[src/rtl/packet_ingress_arbiter_if.sv]
// Flit type package and the flit handshake bundle between upstream channels,
// the ingress arbiter and the packet_buffer input.
package types;
    typedef enum logic [1:0] {
        NOPE = 2'd0,
        HEAD = 2'd1,
        BODY = 2'd2,
        TAIL = 2'd3
    } flittype_t;

    typedef struct packed {
        flittype_t  flittype;
        logic [3:0] flit_num;
        logic [3:0] src;
    } header_t;

    typedef struct packed {
        header_t     header;
        logic [15:0] data;
    } flit_t;
endpackage

interface packet_ingress_arbiter_if #(
    parameter int NUM_PORTS = 4
);
    types::flit_t           in_flit [NUM_PORTS];
    logic [NUM_PORTS-1:0]   in_flit_valid;
    logic [NUM_PORTS-1:0]   in_flit_ready;
    types::flit_t           out_flit;
    logic                   out_flit_valid;
    logic                   out_flit_ready;

    modport master (
        output in_flit, in_flit_valid, out_flit_ready,
        input  in_flit_ready, out_flit, out_flit_valid
    );

    modport slave (
        input  in_flit, in_flit_valid, out_flit_ready,
        output in_flit_ready, out_flit, out_flit_valid
    );
endinterface

[src/rtl/packet_ingress_arbiter.sv]
// Wormhole ingress arbiter: round-robin grant on HEAD flits, lock held until
// the owner's TAIL transfers or the owner stays idle for LOCK_TIMEOUT cycles.
module packet_ingress_arbiter #(
    parameter int NUM_PORTS    = 4,
    parameter int LOCK_TIMEOUT = 16
) (
    input  logic                           nocclk,
    input  logic                           rst_n,
    packet_ingress_arbiter_if.slave        bus,
    output logic [$clog2(NUM_PORTS)-1:0]   owner,
    output logic                           locked,
    output logic                           drop_pulse,
    output logic                           timeout_pulse
);
    import types::*;

    localparam int OW = $clog2(NUM_PORTS);
    localparam int CW = $clog2(LOCK_TIMEOUT + 1);

    typedef enum logic {IDLE = 1'b0, LOCKED = 1'b1} state_t;

    state_t               state;
    logic [OW-1:0]        rr_ptr;
    logic [CW-1:0]        idle_cnt;

    logic [OW-1:0]        grant;
    logic                 grant_found;
    logic [NUM_PORTS-1:0] ready;
    logic [NUM_PORTS-1:0] fwd_ready;
    logic                 out_valid;
    logic                 drop;
    flit_t                out_data;
    flittype_t            owner_type;

    always_comb begin
        ready       = '0;
        fwd_ready   = '0;
        drop        = 1'b0;
        out_valid   = 1'b0;
        out_data    = bus.in_flit[owner];
        grant       = rr_ptr;
        grant_found = 1'b0;
        owner_type  = bus.in_flit[owner].header.flittype;

        // NOPEs are always swallowed; BODY/TAIL outside the owner's lock are orphans.
        for (int p = 0; p < NUM_PORTS; p++) begin
            if (bus.in_flit_valid[p]) begin
                if (bus.in_flit[p].header.flittype == NOPE) begin
                    ready[p] = 1'b1;
                end else if (bus.in_flit[p].header.flittype != HEAD &&
                             !(state == LOCKED && OW'(p) == owner)) begin
                    ready[p] = 1'b1;
                    drop     = 1'b1;
                end
            end
        end

        if (state == IDLE) begin
            for (int i = 0; i < NUM_PORTS; i++) begin
                if (!grant_found &&
                    bus.in_flit_valid[(int'(rr_ptr) + i) % NUM_PORTS] &&
                    bus.in_flit[(int'(rr_ptr) + i) % NUM_PORTS].header.flittype == HEAD) begin
                    grant_found = 1'b1;
                    grant       = OW'((int'(rr_ptr) + i) % NUM_PORTS);
                end
            end
            if (grant_found) begin
                out_data         = bus.in_flit[grant];
                out_valid        = 1'b1;
                ready[grant]     = bus.out_flit_ready;
                fwd_ready[grant] = bus.out_flit_ready;
            end
        end else if (bus.in_flit_valid[owner] && owner_type != NOPE) begin
            out_valid        = 1'b1;
            ready[owner]     = bus.out_flit_ready;
            fwd_ready[owner] = bus.out_flit_ready;
        end

        // Reset blanks the handshake outputs immediately, not at the next edge.
        if (!rst_n) begin
            ready     = '0;
            fwd_ready = '0;
            drop      = 1'b0;
            out_valid = 1'b0;
        end
    end

    assign bus.in_flit_ready  = ready;
    assign bus.out_flit_valid = out_valid;
    assign bus.out_flit       = out_data;
    assign drop_pulse         = drop;
    assign locked             = (state == LOCKED);

    always_ff @(posedge nocclk or negedge rst_n) begin
        if (!rst_n) begin
            state         <= IDLE;
            rr_ptr        <= '0;
            owner         <= '0;
            idle_cnt      <= '0;
            timeout_pulse <= 1'b0;
        end else begin
            timeout_pulse <= 1'b0;
            case (state)
                IDLE: begin
                    if (grant_found && bus.out_flit_ready) begin
                        state    <= LOCKED;
                        owner    <= grant;
                        rr_ptr   <= OW'((int'(grant) + 1) % NUM_PORTS);
                        idle_cnt <= '0;
                    end
                end
                LOCKED: begin
                    if (out_valid && bus.out_flit_ready) begin
                        idle_cnt <= '0;
                        if (owner_type == TAIL) begin
                            state <= IDLE;
                        end
                    end else if (idle_cnt == CW'(LOCK_TIMEOUT - 1)) begin
                        state         <= IDLE;
                        idle_cnt      <= '0;
                        timeout_pulse <= 1'b1;
                    end else begin
                        idle_cnt <= idle_cnt + 1'b1;
                    end
                end
                default: state <= IDLE;
            endcase
        end
    end

    a_fwd_onehot: assert property (@(posedge nocclk) disable iff (!rst_n) $onehot0(fwd_ready));

endmodule

[src/flat_wrapper.sv]
// flat-port wrapper written by rule: the top's interface ports become plain ports
module packet_ingress_arbiter_flat import types::*;
#(
    parameter int NUM_PORTS    = 4,
    parameter int LOCK_TIMEOUT = 16
)
  (nocclk, rst_n, owner, locked, drop_pulse, timeout_pulse, bus_in_flit, bus_in_flit_valid, bus_out_flit_ready, bus_in_flit_ready, bus_out_flit, bus_out_flit_valid);
  packet_ingress_arbiter_if #(.NUM_PORTS(NUM_PORTS)) bus_i ();
  input  logic nocclk;
  input  logic rst_n;
  output logic [$clog2(NUM_PORTS)-1:0] owner;
  output logic locked;
  output logic drop_pulse;
  output logic timeout_pulse;
  input wire logic [$bits(bus_i.in_flit)-1:0] bus_in_flit;
  input wire logic [$bits(bus_i.in_flit_valid)-1:0] bus_in_flit_valid;
  input wire logic [$bits(bus_i.out_flit_ready)-1:0] bus_out_flit_ready;
  output wire logic [$bits(bus_i.in_flit_ready)-1:0] bus_in_flit_ready;
  output wire logic [$bits(bus_i.out_flit)-1:0] bus_out_flit;
  output wire logic [$bits(bus_i.out_flit_valid)-1:0] bus_out_flit_valid;
  assign bus_i.in_flit = {>>{bus_in_flit}};
  assign bus_i.in_flit_valid = bus_in_flit_valid;
  assign bus_i.out_flit_ready = bus_out_flit_ready;
  assign bus_in_flit_ready = bus_i.in_flit_ready;
  assign bus_out_flit = bus_i.out_flit;
  assign bus_out_flit_valid = bus_i.out_flit_valid;
  packet_ingress_arbiter #(.NUM_PORTS(NUM_PORTS), .LOCK_TIMEOUT(LOCK_TIMEOUT)) u_core (.nocclk(nocclk), .rst_n(rst_n), .bus(bus_i), .owner(owner), .locked(locked), .drop_pulse(drop_pulse), .timeout_pulse(timeout_pulse));
endmodule
[config.mk]
export PLATFORM = ihp-sg13g2
export DESIGN_NAME = packet_ingress_arbiter_flat
export DESIGN_NICKNAME = d
export VERILOG_FILES = /design/src/rtl/packet_ingress_arbiter_if.sv /design/src/rtl/packet_ingress_arbiter.sv /design/src/flat_wrapper.sv
export SDC_FILE = /design/constraint.sdc
export NUM_CORES = 1
export LEC_CHECK = 0
export BUFFER_PORTS_ARGS = -buffer_cell sg13g2_buf_2
export CORE_ASPECT_RATIO = 0.8
export CORE_MARGIN = 25
export CORE_UTILIZATION = 32
export DETAILED_ROUTE_END_ITERATION = 7
export PLACE_DENSITY = 0.63
export SYNTH_ARGS = -nofsm -noshare
export SYNTH_HDL_FRONTEND = slang
export SYNTH_SLANG_ARGS = --single-unit
[constraint.sdc]
create_clock -name nocclk -period 1.4 [get_ports nocclk]
set_input_delay 0 -clock nocclk [delete_from_list [all_inputs] [get_ports nocclk]]
set_output_delay 0 -clock nocclk [all_outputs]
set_load 0.01 [all_outputs]
### After elaboration in Yosys (flattened, before gate mapping)

Index checks and enable logic that the tools add are counted.
Widths: inputs -> output; s select.

* bits in registers: 11
* input bits: 111
* output and inout bits: 36
* logic and storage cells: 182

* $add $sub $neg: 5
* order comparisons: 14
* eq/ne operators: 14
* mux-type cells: 97
* bitwise operators: 10
* reduce and logical (&&, ||, !) cells: 37

Operators with widths (count)
* $mux 26: 14
* $bmux 26 s2: 6
* $ge 32x3->1 const B: 4
* $not 32->32: 3
* $mux 1: 54
* $not 2->32: 1
* $logic_and 1x1->1: 20
* $mux 4: 4
* $mux 5: 3
* $lt 3x4->1 const B: 3
* $bmux 1 s2: 5
* $logic_not 2->1: 5
* $mux 2: 5
* $pmux 5 s2: 1
* $lt 2x3->1 const B: 3
* $bwmux 4: 2
* $eq 2x1->1 const B: 4
* $ne 2x1->1 const B: 4
* $logic_not 1->1: 7
* $ge 3x3->1 const B: 2
* $not 2->3: 2
* $reduce_or 2->1: 3
* $add 5x1->5 const B: 1
* $eq 5x4->1 const B: 1
* other kinds (13): 20

### Logic depth before layout (Yosys ltp)

* depth in word-level cells: 31
* depth in mapped cells: 11
* gate-level depth less buffers: 6

### Worst setup path after synthesis

No wires, ideal clock.

* path type: register -> register
* start: register u_core.owner[1]
* end: register u_core.idle_cnt[3]
* library setup time: 0.128 ns
* arrival: 1.116 ns
* required time: 1.272 ns
* slack: 0.156 ns
* stages on the path, launching flop included: 8
* buffers on the path: 1
* period minus slack after synthesis: 1.244 ns
* cell sequence: dfrbpq_1 buf_4 mux4_1 o21ai_1 nor2_1 nor2_2 nand3_1 o21ai_1

* cells in the longest elaborated chain, start to end: 12
* elaborated cells on any way between the ends: 14
* classes of those cells: mux (10); bitwise (1); reduce/logical (3)

Ends and longest elaborated chain
* start, declared: RTL line packet_ingress_arbiter.sv:10 `output logic [$clog2(NUM_PORTS)-1:0] owner,`
* start signal, assigned: RTL line packet_ingress_arbiter.sv:107 `owner <= grant;`
* $not 2->3 (not written as such): RTL line packet_ingress_arbiter.sv:43 `owner_type = bus.in_flit[owner].header.flittype;`
* $bmux 26 s2: RTL line packet_ingress_arbiter.sv:43
* $mux 26 (not written as such) (2 in a row): RTL line packet_ingress_arbiter.sv:43
* $reduce_bool 2->1: RTL line packet_ingress_arbiter.sv:73 `end else if (bus.in_flit_valid[owner] && owner_type != NOPE) begin`
* $logic_and 1x1->1 *: RTL line packet_ingress_arbiter.sv:73
* $mux 1 *: RTL line packet_ingress_arbiter.sv:73
* $mux 1 *: RTL line packet_ingress_arbiter.sv:58 `if (state == IDLE) begin`
* $mux 1 *: RTL line packet_ingress_arbiter.sv:80 `if (!rst_n) begin`
* $logic_and 1x1->1 *: RTL line packet_ingress_arbiter.sv:113 `if (out_valid && bus.out_flit_ready) begin`
* $mux 5 *: RTL line packet_ingress_arbiter.sv:113
* $pmux 5 s2 *: RTL line packet_ingress_arbiter.sv:103 `case (state)`
* end signal, assigned: RTL line packet_ingress_arbiter.sv:123 `idle_cnt <= idle_cnt + 1'b1;`
* end, declared: RTL line packet_ingress_arbiter.sv:24 `logic [CW-1:0] idle_cnt;`

Every way passes the cells marked *; elsewhere a longest branch is shown, timed or not. The select of a mux whose other input is x is not followed.
A chain may end at the register's enable or synchronous reset.

### Worst setup path in the final report

* start: register u_core.rr_ptr[1]
* end: output port bus_out_flit[13]

* cells in the longest elaborated chain, start to end: 29
* elaborated cells on any way between the ends: 62
* classes of those cells: add/sub (3); eq/ne (4); mux (40); bitwise (5); reduce/logical (10)

Ends and longest elaborated chain
* start, declared: RTL line packet_ingress_arbiter.sv:23 `logic [OW-1:0] rr_ptr;`
* start signal, assigned: RTL line packet_ingress_arbiter.sv:108 `rr_ptr <= OW'((int'(grant) + 1) % NUM_PORTS);`
* $not 2->32 (not written as such): RTL line packet_ingress_arbiter.sv:62 `bus.in_flit[(int'(rr_ptr) + i) % NUM_PORTS].header.flittype == HEAD) begin`
* $bmux 26 s2: RTL line packet_ingress_arbiter.sv:62
* $mux 26 (not written as such) (2 in a row): RTL line packet_ingress_arbiter.sv:62
* $eq 2x1->1: RTL line packet_ingress_arbiter.sv:62
* $logic_and 1x1->1: RTL line packet_ingress_arbiter.sv:61 `bus.in_flit_valid[(int'(rr_ptr) + i) % NUM_PORTS] &&`
* $mux 1: RTL line packet_ingress_arbiter.sv:60 `if (!grant_found &&`
* $mux 1: RTL line packet_ingress_arbiter.sv:58
* $logic_not 1->1: RTL line packet_ingress_arbiter.sv:60
* (+11 left out)
* $logic_and 1x1->1: RTL line packet_ingress_arbiter.sv:61
* $mux 2: RTL line packet_ingress_arbiter.sv:60
* $mux 2: RTL line packet_ingress_arbiter.sv:58
* $not 2->3 (not written as such): RTL line packet_ingress_arbiter.sv:68 `out_data = bus.in_flit[grant];`
* $bmux 26 s2: RTL line packet_ingress_arbiter.sv:68
* $mux 26 (not written as such) (2 in a row): RTL line packet_ingress_arbiter.sv:68
* $mux 26 *: RTL line packet_ingress_arbiter.sv:67 `if (grant_found) begin`
* $mux 26 *: RTL line packet_ingress_arbiter.sv:58
* end, declared: RTL line flat_wrapper.sv:19 `output wire logic [$bits(bus_i.out_flit)-1:0] bus_out_flit;`

Marked as above.

==> flow_metrics.tcl <==
set metrics [dict create \
    routabilityCongestion 0.558 \
    final.setup_skew_ns 0.00246 \
    power_mw 4.85 \
    cts_made_buffers 3 \
    fin_crit_sh 0.984 \
    wl_metal2_microns 10500 \
    fin_setup_tns_ns 0 \
    switching_share 0.411 \
    die_area_sq_um 31500 \
    r2r_start "u_core.owner[1]" \
    p_seq_frac 0.141 \
    cts_tree "done" \
    core_region_area_sq_um 15500 \
    start_util 0.334 \
    p_leak_nw 552 \
    p_comb_frac 0.808 \
    worst-path-max-fanout 8 \
    clock-sinks 11 \
    r2r_slack_ns 0.12 \
    drive_above_1_share 0.361 \
    via_per_inst 6.38 \
    r2r_cells 7 \
    cp-end-kind "output port" \
    track_usage 0.0787 \
    ir_drop_v 0.00558 \
    slew_headroom 0.890 \
    synth_top_cell_by_area "mux4_1" \
    timing.fmax_mhz 726 \
    root_buffer "buf_8" \
    syn_area_sq_um 5180 \
    maxCapViolCount 0 \
    hold_buffers 0 \
    netlist_top_cells_area "mux4_1, dfrbpq_1, a21oi_1, a221oi_1, o21ai_1" \
    cts_buffer_depth 2 \
    pwr-share-clk 0.050 \
    drv_fanout 0 \
    nWellTaps 0 \
    setup_viol 0 \
    layout.nets 733 \
    area_growth_pct 44.9 \
    route.metal4.wl_microns 778 \
    period_needed_ns 1.38 \
    finalHoldViolations 0 \
    yosysWarnings 1 \
    dieHeight_microns 164 \
    reg2reg_to "u_core.idle_cnt[3]" \
    crit_type "reg -> out" \
    p_int_mw 2.86 \
    drtPass1Iterations 4 \
    diodes 0 \
    ys_seq_elements 11 \
    layoutNonFillerInstCount 621 \
    dp_cells 594 \
    via_count 3963 \
    place.port_buffers 146 \
    clkTransAtPathRegs_ns 0.03 \
    startpoint_type "flip-flop" \
    wl_metal3_microns 8140 \
    rsz0062_at_grt "yes" \
    worstMarginPinSlew_ns 0.275 \
    yosysUniqueCellTypes 27 \
    num_rows 29 \
    syn_avg_cell_area_sq_um 12.8 \
    detail-route-antenna-nets 0 \
    grt_overflow_total 0 \
    htree_levels 1 \
    placed_area_sq_um 6820 \
    worstSkewPairLatency_ns 0.13 \
    postLayoutCellArea_sq_um 7500 \
    die_w_microns 192 \
    antenna_found_initial 0 \
    grt_pass1_wl_microns 28500 \
    post_drt_wl_per_cell_microns 31.3 \
    hpwl_microns 16200 \
    yosysSeqAreaShare 0.104 \
    synth_nets 516 \
    status "finished, final reports clean" \
    crit_arrival_ns 1.38 \
    grt_pass1_vias 4051 \
    p_sw_mw 1.99 \
    final_core_utilization 0.483 \
    synth_top_cell_area_share 0.199 \
    crit_required_ns 1.40 \
    pwr_density_cell_nw_per_um2 646 \
    hp-class "in -> async" \
    grt_start_max_net_pins 9 \
    drt_iter0_markers 298 \
    synth_cells 405 \
    drc 0 \
    ios 147 \
    postRouteWirelength_microns 19400 \
    slew_viol_final 0 \
]
## area by class of cell
| type | instances | area, sq um |
|---|---|---|
| Inverter | 27 | 151 |
| Multi-Input combinational cell | 320 | 4090 |
| Timing Repair Buffer | 259 | 2650 |
| Clock buffer | 3 | 70.8 |
| Sequential cell | 11 | 544 |
| Clock inverter | 1 | 5.44 |
| Fill cell | 965 | 8020 |
## what timing repair did
item | 4_1_cts | 5_1_grt
pin swaps | 6 | 34
setup buffers | 11 | 15
resized for setup | 23 | 47
setup endpoints to repair | 25 | 34
## through the flow
stage               hold slack, ns  worst slack [ns]
floorplan                   0.0689             0.156
global placement             0.216            -0.109
detailed placement           0.216            -0.151
CTS                         0.0829           -0.0151
global route                0.0816           -0.0774
finish                      0.0840            0.0225
## kinds of logic after synthesis
kind of cell | count (synthesis) | synth area share
AOI/OAI and AO/OA | 136 | 0.277
buffers and inverters | 74 | 0.123
DFF | 11 | 0.104
muxes | 42 | 0.251
and+or+nand+nor | 142 | 0.244
## Yosys cell counts
cell	instances
nor3_1	5
nand2_1	13
inv_1	27
dfrbpq_1	11
o21ai_1	38
a21oi_1	53
nand2_2	1
nand2b_1	5
buf_2	20
and2_1	11
nand3_1	33
nor4_1	3
a21o_1	13
a221oi_1	27
a22oi_1	5
nor2_2	1
nand4_1	1
buf_4	9
nor2b_1	6
mux2_1	15
or2_1	2
nand3b_1	4
nor2_1	43
buf_1	15
mux4_1	27
buf_8	3
and3_1	14
## flip-flops by register name (all words and copies together), names as in the netlist
signal                cells
u_core.idle_cnt           5
u_core.owner              2
u_core.rr_ptr             2
u_core.locked             1
u_core.timeout_pulse      1
## layout by cell type (no fill, tap or decap), types with 2 or more instances in the layout
cell and n:
buf_2 164, buf_1 62, a21oi_1 41, nor2_1 41, o21ai_1 38, nand3_1 33
mux4_1 27, a221oi_1 27, inv_1 26, buf_8 18, mux2_1 15, buf_4 15
nand2_1 13, and3_1 13, a21o_1 12, a21oi_2 12, and2_1 11, dfrbpq_1 8
nor2b_1 6, nand2b_1 5, nor3_1 5, a22oi_1 5, nand3b_1 4, nor2_2 3
buf_16 3, dfrbpq_2 3, inv_2 2, nor4_1 2, or2_1 2
## power groups by stage
stage | Combinational [mW] | Clock (mW) | Sequential (mW)
2_1_floorplan | 2.31 | 0 | 0.624
3_3_place_gp | 3.38 | 0 | 0.666
3_5_place_dp | 3.44 | 0 | 0.673
4_1_cts | 3.58 | 0.246 | 0.672
5_1_grt | 4.20 | 0.267 | 0.698
6_report | 3.92 | 0.245 | 0.686
## routing by layer
layer	track usage	share of wire
Metal2	0.204	0.54
Metal3	0.118	0.42
Metal4	0.00259	0.040
Metal5	0	0
## how the worst max path moves through the flow
stage / slack [ns] / start / endpoint
after detailed placement: -0.15 / u_core.rr_ptr[1] / bus_out_flit[15]
after CTS: -0.02 / u_core.rr_ptr[1] / bus_out_flit[15]
after global routing: -0.08 / u_core.rr_ptr[0] / bus_out_flit[14]
after floorplan: 0.16 / u_core.owner[1] / u_core.idle_cnt[3]
final: 0.02 / u_core.rr_ptr[1] / bus_out_flit[13]
after global placement: -0.11 / bus_in_flit[24] / bus_out_flit[17]
## worst max-delay path: stages, from the launching register on
cell	delay, ns
dfrbpq_2	0.22
buf_1	0.08
and2_1	0.08
o21ai_1	0.07
a221oi_1	0.19
buf_2	0.17
buf_4	0.14
a221oi_1	0.08
a21oi_1	0.11
buf_2	0.12
No activity file was read; power rests on OpenSTA's default activity.
